The PDK used here is IHP SG13G2 with a modified .lib file: the timing, capacitance and power values were changed, while the .lef, .gds and wire RC files are unchanged. All results below are for the modified .lib, and differ from what the original PDK gives.

`config.mk`:
```
export PLATFORM = ihp-sg13g2
export DESIGN_NAME = chan_out_serializer
export DESIGN_NICKNAME = d
export VERILOG_FILES = /design/src/rtl/chan_out_serializer.sv
export SDC_FILE = /design/constraint.sdc
export NUM_CORES = 1
export LEC_CHECK = 0
export ABC_AREA = 1
export BUFFER_PORTS_ARGS = -buffer_cell sg13g2_buf_4
export CAP_MARGIN = 10
export CORE_MARGIN = 25
export CORE_UTILIZATION = 63
export CTS_CLUSTER_DIAMETER = 120
export DETAILED_ROUTE_END_ITERATION = 6
export GPL_ROUTABILITY_DRIVEN = 0
export GPL_TIMING_DRIVEN = 0
export LIB_FILES = /design/modified/sg13g2_stdcell_typ_1p20V_25C.lib
export PLACE_DENSITY = 0.86
export SKIP_LAST_GASP = 1
export SLEW_MARGIN = 20
export SYNTH_ARGS = -nofsm -noshare
export SYNTH_HDL_FRONTEND = slang
export SYNTH_SLANG_ARGS = --single-unit
```
`constraint.sdc`:
```
create_clock -name clk -period 3.38 [get_ports clk]
set_clock_uncertainty 0.05 [all_clocks]
set_input_delay 0.169 -clock clk [delete_from_list [all_inputs] [get_ports clk]]
set_output_delay 0.169 -clock clk [all_outputs]
set_load 0.01 [all_outputs]
```
`src/rtl/chan_out_serializer.sv`:
```
// Buffers 4-sample groups from the channel interpolation model and streams them out one sample per beat.
// Optional slicer on the output sample is enabled by defining CHAN_OUT_SLICER_EN.
module chan_out_serializer #(
  parameter int WIDTH  = 16,
  parameter int DEPTH  = 4,
  parameter int DROP_W = 16
) (
  input  logic                       clk,
  input  logic                       rst,
  input  logic                       in_valid,
  input  logic signed [WIDTH-1:0]    out_0,
  input  logic signed [WIDTH-1:0]    out_1,
  input  logic signed [WIDTH-1:0]    out_2,
  input  logic signed [WIDTH-1:0]    out_3,
  output logic                       in_ready,
  output logic signed [WIDTH-1:0]    sample,
  output logic [1:0]                 sample_idx,
  output logic                       sample_valid,
  input  logic                       sample_ready,
  output logic                       sample_bit,
  output logic [DROP_W-1:0]          drop_count,
  output logic [$clog2(DEPTH):0]     level
);
  localparam int AW = $clog2(DEPTH);
  localparam int LW = AW + 1;
  localparam logic [LW-1:0] FULL = LW'(DEPTH);

  typedef logic [3:0][WIDTH-1:0] grp_t;

  grp_t          mem [DEPTH];
  grp_t          head;
  logic [AW-1:0] wr_ptr, rd_ptr;
  logic [1:0]    sub;
  logic          push, drop, beat, pop;

  assign in_ready     = (level != FULL);
  assign sample_valid = (level != '0);
  assign push = in_valid && in_ready;
  assign drop = in_valid && !in_ready;
  assign beat = sample_valid && sample_ready;
  assign pop  = beat && (sub == 2'd3);

  // Output is driven only from registered state, so no in_* -> sample* path.
  assign head       = mem[rd_ptr];
  assign sample     = sample_valid ? head[sub] : '0;
  assign sample_idx = sub;

`ifdef CHAN_OUT_SLICER_EN
  assign sample_bit = sample_valid && !sample[WIDTH-1];
`else
  assign sample_bit = 1'b0;
`endif

  always_ff @(posedge clk) begin
    if (push) mem[wr_ptr] <= {out_3, out_2, out_1, out_0};
  end

  always_ff @(posedge clk) begin
    if (rst) begin
      wr_ptr     <= '0;
      rd_ptr     <= '0;
      sub        <= '0;
      level      <= '0;
      drop_count <= '0;
    end else begin
      if (push) wr_ptr <= wr_ptr + 1'b1;
      if (beat) sub <= sub + 1'b1;
      if (pop)  rd_ptr <= rd_ptr + 1'b1;
      if (drop && (drop_count != '1)) drop_count <= drop_count + 1'b1;
      case ({push, pop})
        2'b10:   level <= level + 1'b1;
        2'b01:   level <= level - 1'b1;
        default: level <= level;
      endcase
    end
  end
endmodule
```
`ihp-sg13g2_excerpts/config.mk`:
```
# Excerpt of ihp-sg13g2/config.mk
# The design's config.mk overrides what is set with ?=.
export DONT_USE_CELLS += \
sg13g2_lgcp_1 \
sg13g2_sighold \
sg13g2_slgcp_1 \
sg13g2_dfrbp_2
export MIN_ROUTING_LAYER    ?= Metal2
export MAX_ROUTING_LAYER    ?= Metal5
```
`ihp-sg13g2_excerpts/tech.lef`:
```
# Excerpt of ihp-sg13g2/lef/sg13g2_tech.lef
LAYER Metal2
  TYPE ROUTING ;
  DIRECTION VERTICAL ;
  PITCH 0.48 ;
  WIDTH 0.20 ;
END Metal2
LAYER Metal3
  TYPE ROUTING ;
  DIRECTION HORIZONTAL ;
  PITCH 0.42 ;
  WIDTH 0.20 ;
END Metal3
LAYER Metal4
  TYPE ROUTING ;
  DIRECTION VERTICAL ;
  PITCH 0.48 ;
  WIDTH 0.20 ;
END Metal4
LAYER Metal5
  TYPE ROUTING ;
  DIRECTION HORIZONTAL ;
  PITCH 0.42 ;
  WIDTH 0.20 ;
END Metal5
# Excerpt of ihp-sg13g2/lef/sg13g2_stdcell.lef
SITE CoreSite
  CLASS CORE ;
  SIZE 0.48 BY 3.78 ;
END CoreSite
```
`ihp-sg13g2_excerpts/setRC.tcl`:
```
# Excerpt of ihp-sg13g2/setRC.tcl
# kohm/um and pF/um, for estimates until the routed wires are extracted.
set_layer_rc -layer Metal2 -resistance 2.53519E-03 -capacitance 1.69121E-04
set_layer_rc -layer Metal3 -resistance 1.54329E-03 -capacitance 1.82832E-04
set_layer_rc -layer Metal4 -resistance 6.31424E-04 -capacitance 1.66454E-04
set_layer_rc -layer Metal5 -resistance 6.84051E-04 -capacitance 8.57431E-05
set_wire_rc -signal -resistance 2.07259E-03 -capacitance 1.73072E-04
set_wire_rc -clock -resistance 2.48603E-03 -capacitance 1.44812E-04
```
`ihp-sg13g2_excerpts/modified/cells.lib`:
```
/* modified .lib: these are not the original PDK's values */
/* An excerpt, not the whole library; the values are the modified ones that the flow read. It holds,
   for a selection of cell families, the type with the most instances after synthesis (run 1). Some
   cells of the worst setup path after layout (run 1) are included. Delay tables are given for some
   arcs of that path, cut to the rows and columns near its slews and loads. The other tables are
   samples, cut to their first index points. Everything else is left out. */
/* /design/modified/sg13g2_stdcell_typ_1p20V_25C.lib (modified) */
library (sg13g2_stdcell_typ_1p20V_25C) {
  delay_model : table_lookup;
  capacitive_load_unit (1,pf);
  leakage_power_unit : "1pW";
  time_unit : "1ns";
  voltage_unit : "1V";
  input_threshold_pct_fall : 50;
  input_threshold_pct_rise : 50;
  nom_voltage : 1.2;
  output_threshold_pct_fall : 50;
  output_threshold_pct_rise : 50;
  slew_lower_threshold_pct_fall : 20;
  slew_lower_threshold_pct_rise : 20;
  slew_upper_threshold_pct_fall : 80;
  slew_upper_threshold_pct_rise : 80;
  power_lut_template (POWER_7x7ds1) {
    variable_1 : input_transition_time;
    variable_2 : total_output_net_capacitance;
  }
  lu_table_template (TIMING_DELAY_7x7ds1) {
    variable_1 : input_net_transition;
    variable_2 : total_output_net_capacitance;
  }
  power_lut_template (passive_POWER_7x1ds1) {
    variable_1 : input_transition_time;
  }
  cell (sg13g2_a21oi_1) {
    area : 9.072;
    cell_leakage_power : 182.018;
    pin (Y) {
      direction : "output";
      function : "!((A1*A2)+B1)";
      timing () {
        related_pin : "A1";
        timing_sense : negative_unate;
        timing_type : combinational;
        cell_fall (TIMING_DELAY_7x7ds1) {
          index_1 ("0.0966, 0.174, 0.3294, 0.6408, 1.263");
          index_2 ("0.001, 0.0234, 0.039");
          values ( \
            "0.0693189, 0.17805, 0.2433", \
            "0.087735, 0.215368, 0.284248", \
            "0.113246, 0.27447, 0.354699", \
            "0.148856, 0.36265, 0.463902", \
            "0.196494, 0.488361, 0.621626" \
          );
        }
      }
    }
    pin (A1) {
      direction : "input";
      capacitance : 0.00274267;
    }
    pin (A2) {
      direction : "input";
      capacitance : 0.00277504;
    }
    pin (B1) {
      direction : "input";
      capacitance : 0.00261924;
    }
  }
  cell (sg13g2_and2_1) {
    area : 9.072;
    cell_leakage_power : 191.278;
    pin (X) {
      direction : "output";
      function : "(A*B)";
      timing () {
        related_pin : "A";
        timing_sense : positive_unate;
        timing_type : combinational;
        cell_rise (TIMING_DELAY_7x7ds1) {
          index_1 ("0.0186, 0.0966");
          index_2 ("0.001, 0.0234, 0.039");
          values ( \
            "0.0828719, 0.168853, 0.223481", \
            "0.123109, 0.210306, 0.26484" \
          );
        }
      }
    }
    pin (A) {
      direction : "input";
      capacitance : 0.00236458;
    }
    pin (B) {
      direction : "input";
      capacitance : 0.00235859;
    }
  }
  cell (sg13g2_buf_1) {
    area : 7.2576;
    cell_leakage_power : 87.1504;
    pin (X) {
      direction : "output";
      function : "A";
      timing () {
        related_pin : "A";
        timing_sense : positive_unate;
        timing_type : combinational;
        cell_rise (TIMING_DELAY_7x7ds1) {
          index_1 ("0.0186, 0.0966, 0.174");
          index_2 ("0.001, 0.0234, 0.039");
          values ( \
            "0.0497009, 0.115315, 0.158891", \
            "0.0829743, 0.149228, 0.192875", \
            "0.103788, 0.170779, 0.214343" \
          );
        }
      }
    }
    pin (A) {
      direction : "input";
      capacitance : 0.00244446;
    }
  }
  cell (sg13g2_buf_4) {
    area : 14.5152;
    pin (X) {
      direction : "output";
      function : "A";
      timing () {
        related_pin : "A";
        timing_sense : positive_unate;
        timing_type : combinational;
        cell_fall (TIMING_DELAY_7x7ds1) {
          index_1 ("0.0966, 0.174");
          index_2 ("0.001, 0.0936, 0.156");
          values ( \
            "0.0998451, 0.165055, 0.200625", \
            "0.124525, 0.191821, 0.227359" \
          );
        }
      }
    }
    pin (A) {
      direction : "input";
      capacitance : 0.00399832;
    }
  }
  cell (sg13g2_dfrbpq_1) {
    area : 48.9888;
    cell_leakage_power : 724.933;
    pin (Q) {
      direction : "output";
      function : "IQ";
      timing () {
        related_pin : "CLK";
        timing_sense : non_unate;
        timing_type : rising_edge;
        cell_rise (TIMING_DELAY_7x7ds1) {
          index_1 ("0.0186, 0.0966");
          index_2 ("0.001, 0.0234");
          values ( \
            "0.200079, 0.283592", \
            "0.24817, 0.332419" \
          );
        }
      }
    }
    pin (CLK) {
      direction : "input";
      capacitance : 0.00218805;
      internal_power () {
        rise_power (passive_POWER_7x1ds1) {
          index_1 ("0.0186, 0.0966");
          values ( \
            "0.0183377, 0.0176964" \
          );
        }
      }
    }
    pin (D) {
      direction : "input";
      capacitance : 0.0011215;
    }
    pin (RESET_B) {
      direction : "input";
      capacitance : 0.00401846;
    }
    ff (IQ,IQN) {
      clear : "RESET_B'";
      clocked_on : "CLK";
      next_state : "D";
    }
  }
  cell (sg13g2_inv_1) {
    area : 5.4432;
    cell_leakage_power : 92.6147;
    pin (Y) {
      direction : "output";
      function : "!(A)";
      timing () {
        related_pin : "A";
        timing_sense : negative_unate;
        timing_type : combinational;
        cell_fall (TIMING_DELAY_7x7ds1) {
          index_1 ("0.0966, 0.174, 0.3294");
          index_2 ("0.001, 0.0234");
          values ( \
            "0.0698442, 0.207416", \
            "0.088716, 0.267335", \
            "0.112584, 0.356998" \
          );
        }
      }
    }
    pin (A) {
      direction : "input";
      capacitance : 0.00200722;
    }
  }
  cell (sg13g2_nand2_1) {
    area : 7.2576;
    cell_leakage_power : 86.9328;
    pin (Y) {
      direction : "output";
      function : "!(A*B)";
      timing () {
        related_pin : "A";
        timing_sense : negative_unate;
        timing_type : combinational;
        cell_rise (TIMING_DELAY_7x7ds1) {
          index_1 ("0.0186, 0.0966, 0.174");
          index_2 ("0.001, 0.0234");
          values ( \
            "0.0231724, 0.0885975", \
            "0.0445797, 0.132103", \
            "0.0552629, 0.166574" \
          );
        }
      }
      internal_power () {
        related_pin : "B";
        rise_power (POWER_7x7ds1) {
          index_1 ("0.0186, 0.0966");
          index_2 ("0.001, 0.0234");
          values ( \
            "0.00343349, 0.00369318", \
            "0.00316497, 0.00345357" \
          );
        }
      }
    }
    pin (A) {
      direction : "input";
      capacitance : 0.00303023;
    }
    pin (B) {
      direction : "input";
      capacitance : 0.00312703;
    }
  }
  cell (sg13g2_nor2_1) {
    area : 7.2576;
    cell_leakage_power : 82.9235;
    pin (Y) {
      direction : "output";
      function : "!(A+B)";
      timing () {
        related_pin : "B";
        timing_sense : negative_unate;
        timing_type : combinational;
        cell_rise (TIMING_DELAY_7x7ds1) {
          index_1 ("0.0186, 0.0966, 0.174, 0.3294");
          index_2 ("0.001, 0.0234, 0.039");
          values ( \
            "0.0613176, 0.290439, 0.4463", \
            "0.100891, 0.351515, 0.507549", \
            "0.122266, 0.409057, 0.567317", \
            "0.151438, 0.510118, 0.684741" \
          );
        }
      }
    }
    pin (A) {
      direction : "input";
      capacitance : 0.00240214;
    }
    pin (B) {
      direction : "input";
      capacitance : 0.00230606;
    }
  }
  cell (sg13g2_o21ai_1) {
    area : 9.072;
    cell_leakage_power : 145.636;
    pin (Y) {
      direction : "output";
      function : "!((A1+A2)*B1)";
      timing () {
        related_pin : "A1";
        timing_sense : negative_unate;
        timing_type : combinational;
        cell_rise (TIMING_DELAY_7x7ds1) {
          index_1 ("0.174, 0.3294");
          index_2 ("0.001, 0.0234");
          values ( \
            "0.110467, 0.275252", \
            "0.135975, 0.324485" \
          );
        }
      }
      internal_power () {
        related_pin : "B1";
        rise_power (POWER_7x7ds1) {
          index_1 ("0.0186, 0.0966");
          index_2 ("0.001, 0.0234, 0.039");
          values ( \
            "0.00258921, 0.00337439, 0.00336273", \
            "0.00235473, 0.00301353, 0.00307311" \
          );
        }
      }
    }
    pin (A1) {
      direction : "input";
      capacitance : 0.00276467;
    }
    pin (A2) {
      direction : "input";
      capacitance : 0.00273929;
    }
    pin (B1) {
      direction : "input";
      capacitance : 0.0026319;
    }
  }
  cell (sg13g2_tiehi) {
    area : 7.2576;
    cell_leakage_power : 73.7439;
    pin (L_HI) {
      direction : "output";
      function : "1";
    }
  }
  cell (sg13g2_xnor2_1) {
    area : 14.5152;
    cell_leakage_power : 278.517;
    pin (Y) {
      direction : "output";
      function : "!(A^B)";
      timing () {
        related_pin : "A";
        timing_sense : non_unate;
        timing_type : combinational;
        cell_rise (TIMING_DELAY_7x7ds1) {
          index_1 ("0.0186, 0.0966");
          index_2 ("0.001, 0.0234, 0.039");
          values ( \
            "0.0881217, 0.301992, 0.447682", \
            "0.132739, 0.354104, 0.500384" \
          );
        }
      }
    }
    pin (A) {
      direction : "input";
      capacitance : 0.00517205;
    }
    pin (B) {
      direction : "input";
      capacitance : 0.00468125;
    }
  }
}
```
(results with the modified .lib)
Word level (Yosys, flattened, before mapping):

Memory sizes are Yosys's and may differ from the RTL's. A register that Yosys moved wholly into a read port is not among the register bits.
Index checks and enable logic that the tools add are counted.

* eq/ne operators: 5
* mux-type cells: 8
* reduce and logical (&&, ||, !) cells: 8
* $lt $le $gt $ge: 1
* $add $sub $neg: 6
* divide/modulo/power cells: 0
* multipliers: 0
* shift operators: 0
* bitwise operators: 0

Operator list (count)
* binary-select mux 16 bit (select 2 bit): 1
* 2-to-1 mux 16 bit: 2
* adder 16 x 1 -> 16 bit (second input constant): 1
* != test 16 bit (second input constant): 1
* adder 2 x 1 -> 2 bit (second input constant): 3
* case mux 3 bit (2 select lines): 1
* logical AND 1 bit: 5
* equality test 2 bit (second input constant): 2
* 2-to-1 mux 2 bit: 2
* adder 3 x 1 -> 3 bit (second input constant): 1
* less-than comparator 2 x 3 -> 1 bit (second input constant): 1
* != test 3 bit (second input constant): 1
* nonzero test 3 bit: 1
* subtractor 3 x 1 -> 3 bit (second input constant): 1
* equality test 2 x 1 -> 1 bit (second input constant): 1
* 2-to-1 mux 1 bit: 2
* nonzero test 2 bit: 1
* logical NOT 1 bit: 1

* RAM bits: 256
* logic and storage cells: 34
* memories kept: 1
* input port bits: 68
* bits in registers: 25
* ROM bits: 0
* output and inout bits: 40
* latch bits: 0

Memories
* mem: words 4, width 64, rd ports 1, clocked after Yosys merged registers in 1, write ports 1, line 30 `grp_t mem [DEPTH];`

Depth between registers and ports, before layout:

Gate-level depths: netlist (run 1).

* depth in word-level cells: 5
* depth in mapped cells: 11
* gate-level depth less buffers: 10

Worst setup path before layout (run 1):

OpenSTA, ideal clock, no wires.

* kind: register to register
* from: register drop_count[0]
* to: register drop_count[4]
* data required time: 3.170 ns
* arrival: 1.658 ns
* library setup time: 0.160 ns
* cell stages (with the launch flop): 12
* path buffers: 2
* slack: 1.511 ns
* period minus slack after synthesis: 1.869 ns
* cells stage by stage: dfrbpq_1 -> nand3_1 -> nor2b_2 -> nand4_1 -> nor2b_2 -> nand4_1 -> nor2b_2 -> nand4_1 -> buf_4 -> buf_4 -> nand3_1 -> a21oi_1

* cells in the longest elaborated chain, start to end: 2
* elaborated cells on any way between the ends: 3
* those cells by class: add/sub: 1; eq/ne: 1; reduce/logical: 1

Ends and longest elaborated chain
* from (decl): line 21 `output logic [DROP_W-1:0] drop_count,`
* from (signal assigned): line 69 `if (drop && (drop_count != '1)) drop_count <= drop_count + 1'b1;`
* branches (longest 2 deep; another with adder 16 x 1 -> 16 bit)

Several ways; the timed one is not identified.
A chain may end at the register's enable or synchronous reset.

Cells and area after synthesis (run 1), for the excerpt's cell types:

Instances and area
* o21ai_1: count 345, total area 3129.8 µm²
* nand2_1: count 315, total area 2286.1 µm²
* dfrbpq_1: count 283, total area 13863.8 µm²
* a21oi_1: count 169, total area 1533.2 µm²
* inv_1: count 156, total area 849.1 µm²
* buf_1: count 110, total area 798.3 µm²
* nor2_1: count 40, total area 290.3 µm²
* xnor2_1: count 3, total area 43.5 µm²
* buf_4: count 2, total area 29.0 µm²
* and2_1: count 2, total area 18.1 µm²
* tiehi: count 1, total area 7.3 µm²
* types not in the excerpt (11): count 196, total area 1816.2 µm²
* all cells: count 1622, total area 24665.0 µm²

Cell delays on the worst setup path of the routed design (run 1):

Loads are pin plus wire capacitance. Wire resistance can move a delay away from a plain table lookup.

* kind: register to output
* launch clock arrival: 0.3130 ns

Arcs
* dfrbpq_1: timing arc CLK->Q, edges rise->rise, wire delay to the input 0.0000 ns, input transition 0.0243 ns, fanout 1, output load 0.0166 pF, arc delay 0.2616 ns, output arrival 0.5745 ns
* buf_1: timing arc A->X, edges rise->rise, wire delay to the input 0.0004 ns, input transition 0.0965 ns, fanout 2, output load 0.0127 pF, arc delay 0.1175 ns, output arrival 0.6925 ns
* buf_1: timing arc A->X, edges rise->rise, wire delay to the input 0.0001 ns, input transition 0.0614 ns, fanout 8, output load 0.0348 pF, arc delay 0.1654 ns, output arrival 0.8580 ns
* inv_1: timing arc A->Y, edges rise->fall, wire delay to the input 0.0004 ns, input transition 0.1471 ns, fanout 5, output load 0.0168 pF, arc delay 0.1977 ns, output arrival 1.0561 ns
* buf_1: timing arc A->X, edges fall->fall, wire delay to the input 0.0001 ns, input transition 0.1518 ns, fanout 3, output load 0.0287 pF, arc delay 0.1688 ns, output arrival 1.2250 ns
* buf_1: timing arc A->X, edges fall->fall, wire delay to the input 0.0002 ns, input transition 0.0958 ns, fanout 8, output load 0.0593 pF, arc delay 0.2212 ns, output arrival 1.4464 ns
* buf_1: timing arc A->X, edges fall->fall, wire delay to the input 0.0004 ns, input transition 0.1872 ns, fanout 3, output load 0.0229 pF, arc delay 0.1643 ns, output arrival 1.6112 ns
* buf_1: timing arc A->X, edges fall->fall, wire delay to the input 0.0004 ns, input transition 0.0802 ns, fanout 8, output load 0.0660 pF, arc delay 0.2284 ns, output arrival 1.8400 ns
* o21ai_1: timing arc A1->Y, edges fall->rise, wire delay to the input 0.0008 ns, input transition 0.2077 ns, fanout 1, output load 0.0062 pF, arc delay 0.1551 ns, output arrival 1.9960 ns
* a21oi_1: timing arc A1->Y, edges rise->fall, wire delay to the input 0.0001 ns, input transition 0.1078 ns, fanout 1, output load 0.0166 pF, arc delay 0.1492 ns, output arrival 2.1452 ns
* nor2_1: timing arc B->Y, edges fall->rise, wire delay to the input 0.0004 ns, input transition 0.1225 ns, fanout 1, output load 0.0216 pF, arc delay 0.3494 ns, output arrival 2.4951 ns
* a21oi_1: timing arc A1->Y, edges rise->fall, wire delay to the input 0.0006 ns, input transition 0.3490 ns, fanout 1, output load 0.0079 pF, arc delay 0.1664 ns, output arrival 2.6621 ns
* buf_4: timing arc A->X, edges fall->fall, wire delay to the input 0.0001 ns, input transition 0.1171 ns, fanout 1, output load 0.0173 pF, arc delay 0.1179 ns, output arrival 2.7801 ns

* arrival: 2.7804 ns
* data required time: 3.1610 ns
* slack: 0.3806 ns

(results with the modified .lib)
==> results of run 1 <==
-- through the flow --
| step | setup WS, ns | std cells | instance area, µm² | hold slack [ns] | power [mW] |
|---|---|---|---|---|---|
| 2_1_floorplan | 1.511 | 1904 | 26710 | 0.2462 | 10.22 |
| 3_3_place_gp | 1.194 | 2009 | 28240 | 0.2790 | 10.54 |
| 3_5_place_dp | 0.8582 | 2116 | 29010 | 0.2833 | 10.65 |
| 4_1_cts | 0.5092 | 2168 | 31100 | 0.06960 | 15.00 |
| 5_1_grt | 0.3046 | 2169 | 31100 | 0.07727 | 15.32 |
| 6_report | 0.3806 | 2169 | 31100 | 0.08823 | 15.06 |
-- worst max path at each step --
stage          slack, ns             to     startpoint  cells after the start
3_3_place_gp        1.19      sample[6]       register                     10
4_1_cts             0.51      sample[6]       register                     12
3_5_place_dp        0.86      sample[9]       register                     12
6_report            0.38      sample[9]       register                     12
2_1_floorplan       1.51  drop_count[4]  drop_count[0]                     11
5_1_grt             0.30      sample[6]       register                     13
-- flip-flops by register name, indices dropped and copies added (netlist names), named ones only --
signal and flops:
drop_count 16, level 3, mem 256, rd_ptr 2, sample_idx 2, wr_ptr 2
-- worst reg2reg max path, stage delays in order, from the launching register on --
cell      delay [ns]
dfrbpq_1        0.27
nor2_1          0.24
nand2_1         0.13
nand2_1         0.07
inv_1           0.17
nand2_1         0.09
inv_1           0.11
nand2_1         0.09
buf_1           0.17
buf_1           0.29
buf_1           0.20
buf_1           0.22
nand2_1         0.13
o21ai_1         0.07
-- kinds of logic after synthesis --
| logic type | synth area share |
|---|---|
| flops | 0.5621 |
| compound gates | 0.1896 |
| simple gates | 0.1757 |
| other cells | 0.0005885 |
| buf+inv | 0.06856 |
| xor+xnor | 0.003531 |
-- Yosys cell counts, types with 3 or more instances --
cell type,count
o21ai_1,345
nand2_1,315
nor2b_2,3
buf_1,110
nand4_1,4
dfrbpq_1,283
xor2_1,3
nor2_1,40
xnor2_1,3
nand2b_1,114
nand3_1,64
inv_1,156
a21oi_1,169
-- where the power goes --
part | total [mW] | switching [mW] | internal (mW)
Clock | 4.40 | 0.946 | 3.45
Sequential | 9.44 | 0.258 | 9.18
Combinational | 1.23 | 0.533 | 0.697
-- area by class of cell --
class                           count  share of cell area
Buffer                            112             0.02660
Clock buffer                       50             0.06592
Inverter                          158             0.02777
Multi-Input combinational cell   1067              0.2924
Sequential cell                   283              0.4457
Tie cell                          284             0.06627
Timing Repair Buffer              215             0.07525
-- routing by layer --
metal   routed length, µm  track usage  part of all wire  vias up
Metal5                235            0            0.0036        -
Metal4               6943      0.01648              0.11       34
Metal3              28530       0.2162              0.44      834
Metal2              29760       0.3355              0.45     6093
Metal1                  -            -                 -     6334
==> flow_metrics.tcl, run 1 <==
set metrics [dict create \
    netlist.area_leader.share 0.5621 \
    dieArea_mm2 0.06144 \
    drt-initial-drc-count 1183 \
    status "finished, final reports clean" \
    cts_sinks 283 \
    fin_crit_ns 2.999 \
    syn_to_final_growth_pct 26.10 \
    cap_violations 0 \
    synthFlopType "dfrbpq_1" \
    worstRegToRegCells 13 \
    holdPathStages 3 \
    min_to "mem[1][10]" \
    final_util 0.8178 \
    path_max_fanout 8 \
    clk_root_buffer_cell "buf_8" \
    register_area_mm2 0.01386 \
    grt_overflow_total 0 \
    rsz0062_at_grt "no" \
    period_share 0.8874 \
    grt_max_degree 11 \
    cts_hold_buf 2 \
    cts_made_buffers 45 \
    finalSetupViolations 0 \
    postCtsSetupBuffers 0 \
    first_pass_iters 5 \
    cp-end-kind "output pin" \
    yosysUniqueCellTypes 22 \
    slowest_delay_ns 0.35 \
    path_common_cell "buf_1" \
    wl_mm 65.47 \
    synth-seq-cells 283 \
    design.core.area_mm2 0.03803 \
    ir_worst_vdd_mv 11.16 \
    clk_pin_slew_ns 0.02 \
    slew_viol_final 0 \
    syn_area_per_cell_um2 15.21 \
    cellPowerDensity_mw_per_mm2 484.4 \
    drtAntennaViolNets 0 \
    crit_slowest_cell "nor2_1" \
    worstHoldStart "out_0[10]" \
    cts_tree "built" \
    hold_viol 0 \
    cp.required_ns 3.16 \
    ios 108 \
    clock_latency_ns 0.31 \
    crit_buf_inv 8 \
    reg2reg_from "level[0]" \
    r2r_slack_ns 0.87 \
    multi_input_area_mm2 0.009096 \
    grt_pass1_wl_mm 97.07 \
    yosysTopAreaCell "dfrbpq_1" \
    critical-path-top-delay-family "buffers and inverters" \
    hpwl_mm 50.75 \
    grt_pass1_vias 12910 \
    path_cells "buf_1 -> buf_1 -> inv_1 -> buf_1 -> buf_1 -> buf_1 -> buf_1 -> o21ai_1 -> a21oi_1 -> nor2_1 -> a21oi_1 -> buf_4" \
    die_x_um 247.9 \
    cts.htree.levels 3 \
    worst_slew_pin_slew_ns 0.3955 \
    synthCells 1622 \
    final_layout_size_suffix_gt1_frac 0.07515 \
    post_drt_wl_per_cell_um 30.18 \
    synth.area.top_cells "dfrbpq_1, o21ai_1, nand2_1" \
    taps 0 \
    dr_total_vias 13300 \
    synth_warnings 1 \
    nFillCells 1453 \
    final_cell_mix "o21ai_1, nand2_1, dfrbpq_1, tiehi, buf_1" \
    cts_resized 0 \
    hp-class "in2reg" \
    die_y_um 247.9 \
    r2r-end "mem[3][57]" \
    clockBufferDepth 3 \
    drv_fanout 0 \
    grt.total_usage 0.1386 \
    synth_area_mm2 0.02466 \
    critical_path_arrival_ns 2.78 \
    cp-start-kind "register" \
    ys_seq_area_frac 0.5621 \
    antenna_found_initial 0 \
    slew_headroom 0.8423 \
    setup_tns_ns 0 \
    placementRows 51 \
    fin_nets 2234 \
    p_leak_nw 791.0 \
    drc 0 \
    critPathKind "reg2out" \
    place.port_buffers 105 \
    viasPerCell 6.130 \
    timing.fmax_mhz 333.4 \
    initial_utilization 0.6485 \
    final_common_cell "o21ai_1" \
    antenna_cells 0 \
]
(Power assumes the default switching activity.)
==> run 2, diff against run 1 <==
--- a/config.mk
+++ b/config.mk
@@ -5,7 +5,6 @@
 export SDC_FILE = /design/constraint.sdc
 export NUM_CORES = 1
 export LEC_CHECK = 0
-export ABC_AREA = 1
 export BUFFER_PORTS_ARGS = -buffer_cell sg13g2_buf_4
 export CAP_MARGIN = 10
 export CORE_MARGIN = 25
@@ -15,7 +14,7 @@
 export GPL_ROUTABILITY_DRIVEN = 0
 export GPL_TIMING_DRIVEN = 0
 export LIB_FILES = /design/modified/sg13g2_stdcell_typ_1p20V_25C.lib
-export PLACE_DENSITY = 0.86
+export PLACE_DENSITY = 0.87
 export SKIP_LAST_GASP = 1
 export SLEW_MARGIN = 20
 export SYNTH_ARGS = -nofsm -noshare
(results with the modified .lib)
==> run 2 against run 1 <==
  * Highest routed layer unchanged
  * Critical path depth fell by 4
  * Synthesized area decreased by 5.4%
  * Synthesized cell count down 48%
  * Fmax grew 24%
  * Global-route usage down 4.0 points
  * Setup slack improved by 0.57 ns
==> flow_metrics.tcl, run 2 <==
set metrics [dict create \
    viasPerCell 5.884 \
    synth-simple-area-share 0.03872 \
    cts_sinks 283 \
    dr_total_vias 8173 \
    post_drt_wl_per_cell_um 31.88 \
    cellPowerDensity_mw_per_mm2 524.2 \
    placed_cell_area_mm2 0.02727 \
    largest_register_ffs 256 \
    place.port_buffers 105 \
    clk_root_buffer_cell "buf_8" \
    taps 0 \
    antenna_cells 0 \
    finalSetupViolations 0 \
    netlist.area_leader.share 0.5941 \
    clockBufferDepth 3 \
    path_common_cell "buf_1" \
    synthMuxAreaShare 0.3074 \
    clock_latency_ns 0.31 \
    antenna_found_initial 0 \
    critPathKind "reg2out" \
    path_cells "buf_1 -> buf_1 -> buf_1 -> buf_1 -> mux4_1 -> a22oi_1 -> nand2_1 -> buf_4" \
    fin_nets 1454 \
    postLayoutCellArea_mm2 0.03017 \
    synth-compound-area-share 0.02700 \
    grt_pass1_wl_mm 65.92 \
    cp-start-kind "register" \
    grt_pass1_vias 8841 \
    cts_tree "built" \
    first_pass_iters 4 \
    drt-initial-drc-count 521 \
    rsz0062_at_grt "no" \
    netlist_top_cells_count "dfrbpq_1, mux2_1, mux4_1, a22oi_1, buf_2" \
    drv_fanout 0 \
    slew_viol_final 0 \
    worst_slew_pin_slew_ns 0.4003 \
    critical_path_arrival_ns 2.21 \
    synth_most_common_cell "dfrbpq_1" \
    slew_headroom 0.8403 \
    clk_pin_slew_ns 0.02 \
    hp-class "in2reg" \
    top_register "mem" \
    die_y_um 242.5 \
    period_share 0.7179 \
    cts_made_buffers 45 \
    drtAntennaViolNets 0 \
    path_max_fanout 8 \
    final_cell_mix "dfrbpq_1, tiehi, mux2_1" \
    hpwl_mm 32.72 \
    synthCells 850 \
    ir_worst_vdd_mv 5.361 \
    crit_slowest_cell "mux4_1" \
    multi_input_area_mm2 0.008811 \
    wl_mm 44.29 \
    cp.required_ns 3.16 \
    synth_warnings 1 \
    fin_crit_ns 2.427 \
    syn_area_per_cell_um2 27.46 \
    grt.total_usage 0.09827 \
    drc 0 \
    nFillCells 1106 \
    cts.htree.levels 3 \
    top_regs "mem (256), drop_count (16), level (3)" \
    register_area_mm2 0.01386 \
    synth-seq-cells 283 \
    synth.area.top_cells "dfrbpq_1, mux2_1, mux4_1" \
    synth_area_mm2 0.02334 \
    initial_utilization 0.6431 \
    synthFlopType "dfrbpq_1" \
    design.core.area_mm2 0.03629 \
    timing.fmax_mhz 412.1 \
    hold_viol 0 \
    grt_overflow_total 0 \
    synth_comb_area_leader "multiplexers" \
    slowest_delay_ns 0.36 \
    cp-end-kind "output pin" \
    ys_seq_area_frac 0.5941 \
    placementRows 50 \
    yosysTopAreaCell "dfrbpq_1" \
    final_layout_size_suffix_gt1_frac 0.1461 \
    status "finished, final reports clean" \
    die_x_um 242.5 \
    setup_tns_ns 0 \
    synth-xor-area-share 0.004354 \
    dieArea_mm2 0.05879 \
    syn_to_final_growth_pct 29.28 \
    ios 108 \
    yosysUniqueCellTypes 32 \
    p_leak_nw 787.5 \
    cap_violations 0 \
    grt_max_degree 9 \
]
[run 2: cell families (layout without fill, tap and decap cells)]
| kind of cell | Yosys count | count (layout) |
|---|---|---|
| AOI/OAI and AO/OA | 61 | 61 |
| muxes | 325 | 325 |
| and+or+nand+nor | 95 | 95 |
| other | 2 | 284 |
| DFF | 283 | 283 |
| buffers and inverters | 77 | 334 |
| xor gates and xnor gates | 7 | 7 |
[run 2: critical path: cells and delay by family, from the launching register on]
kind | cells | cell delay [ns]
AOI/OAI and AO/OA | 1 | 0.12
buffers and inverters | 5 | 1.04
DFF | 1 | 0.21
muxes | 1 | 0.36
and+or+nand+nor | 1 | 0.15
[run 2: power by group]
part,internal (mW),switching (mW)
clock,3.45,0.927
combinational,1.24,0.332
sequential,9.57,0.298
[run 2: metal layers]
metal,global-route usage,up-vias,wire (µm)
Metal5,0,-,21
Metal4,0.001561,7,848
Metal3,0.1517,159,18680
Metal2,0.2504,3746,24740
Metal1,-,4261,-
[run 2: layout make-up]
| type | count | share of cell area |
|---|---|---|
| sequential | 283 | 0.4595 |
| multi-input combinational | 488 | 0.2920 |
| timing repair buffer | 207 | 0.09068 |
| tie | 284 | 0.06831 |
| clock buffer | 50 | 0.06795 |
| buffer | 60 | 0.01840 |
| inverter | 17 | 0.003127 |
[run 2: what timing repair did]
item | in CTS | in global routing
hold endpoints to repair | 49 | 39
hold buffers | 31 | 21
setup buffers | 0 | 0
gates resized for setup | 0 | 0
[run 2: worst paths after layout]
| kind | start | to | slack [ns] | depth (start not counted) |
|---|---|---|---|---|
| worst max-delay path | register | sample[14] | 0.95 | 8 |
| worst min-delay path | out_0[8] | mem[3][8] | 0.02 | 2 |
| worst max register to register | level[0] | mem[0][45] | 1.23 | 10 |
| worst min register to register | mem[3][9] | mem[3][9] | 0.32 | 1 |
[run 2: per-stage QoR]
stage               setup slack [ns]  power, mW  hold WS (ns)  std cells  utilization
floorplan                      1.948      10.95        0.2428       1132            -
global placement               1.395      11.30        0.3091       1237       0.7416
detailed placement             1.249      11.40        0.3114       1287       0.7516
CTS                           0.8890      15.79    0.00005257       1368       0.8220
global route                  0.7291      16.09   0.000002554       1389       0.8315
finish                        0.9533      15.82       0.01651       1389       0.8315
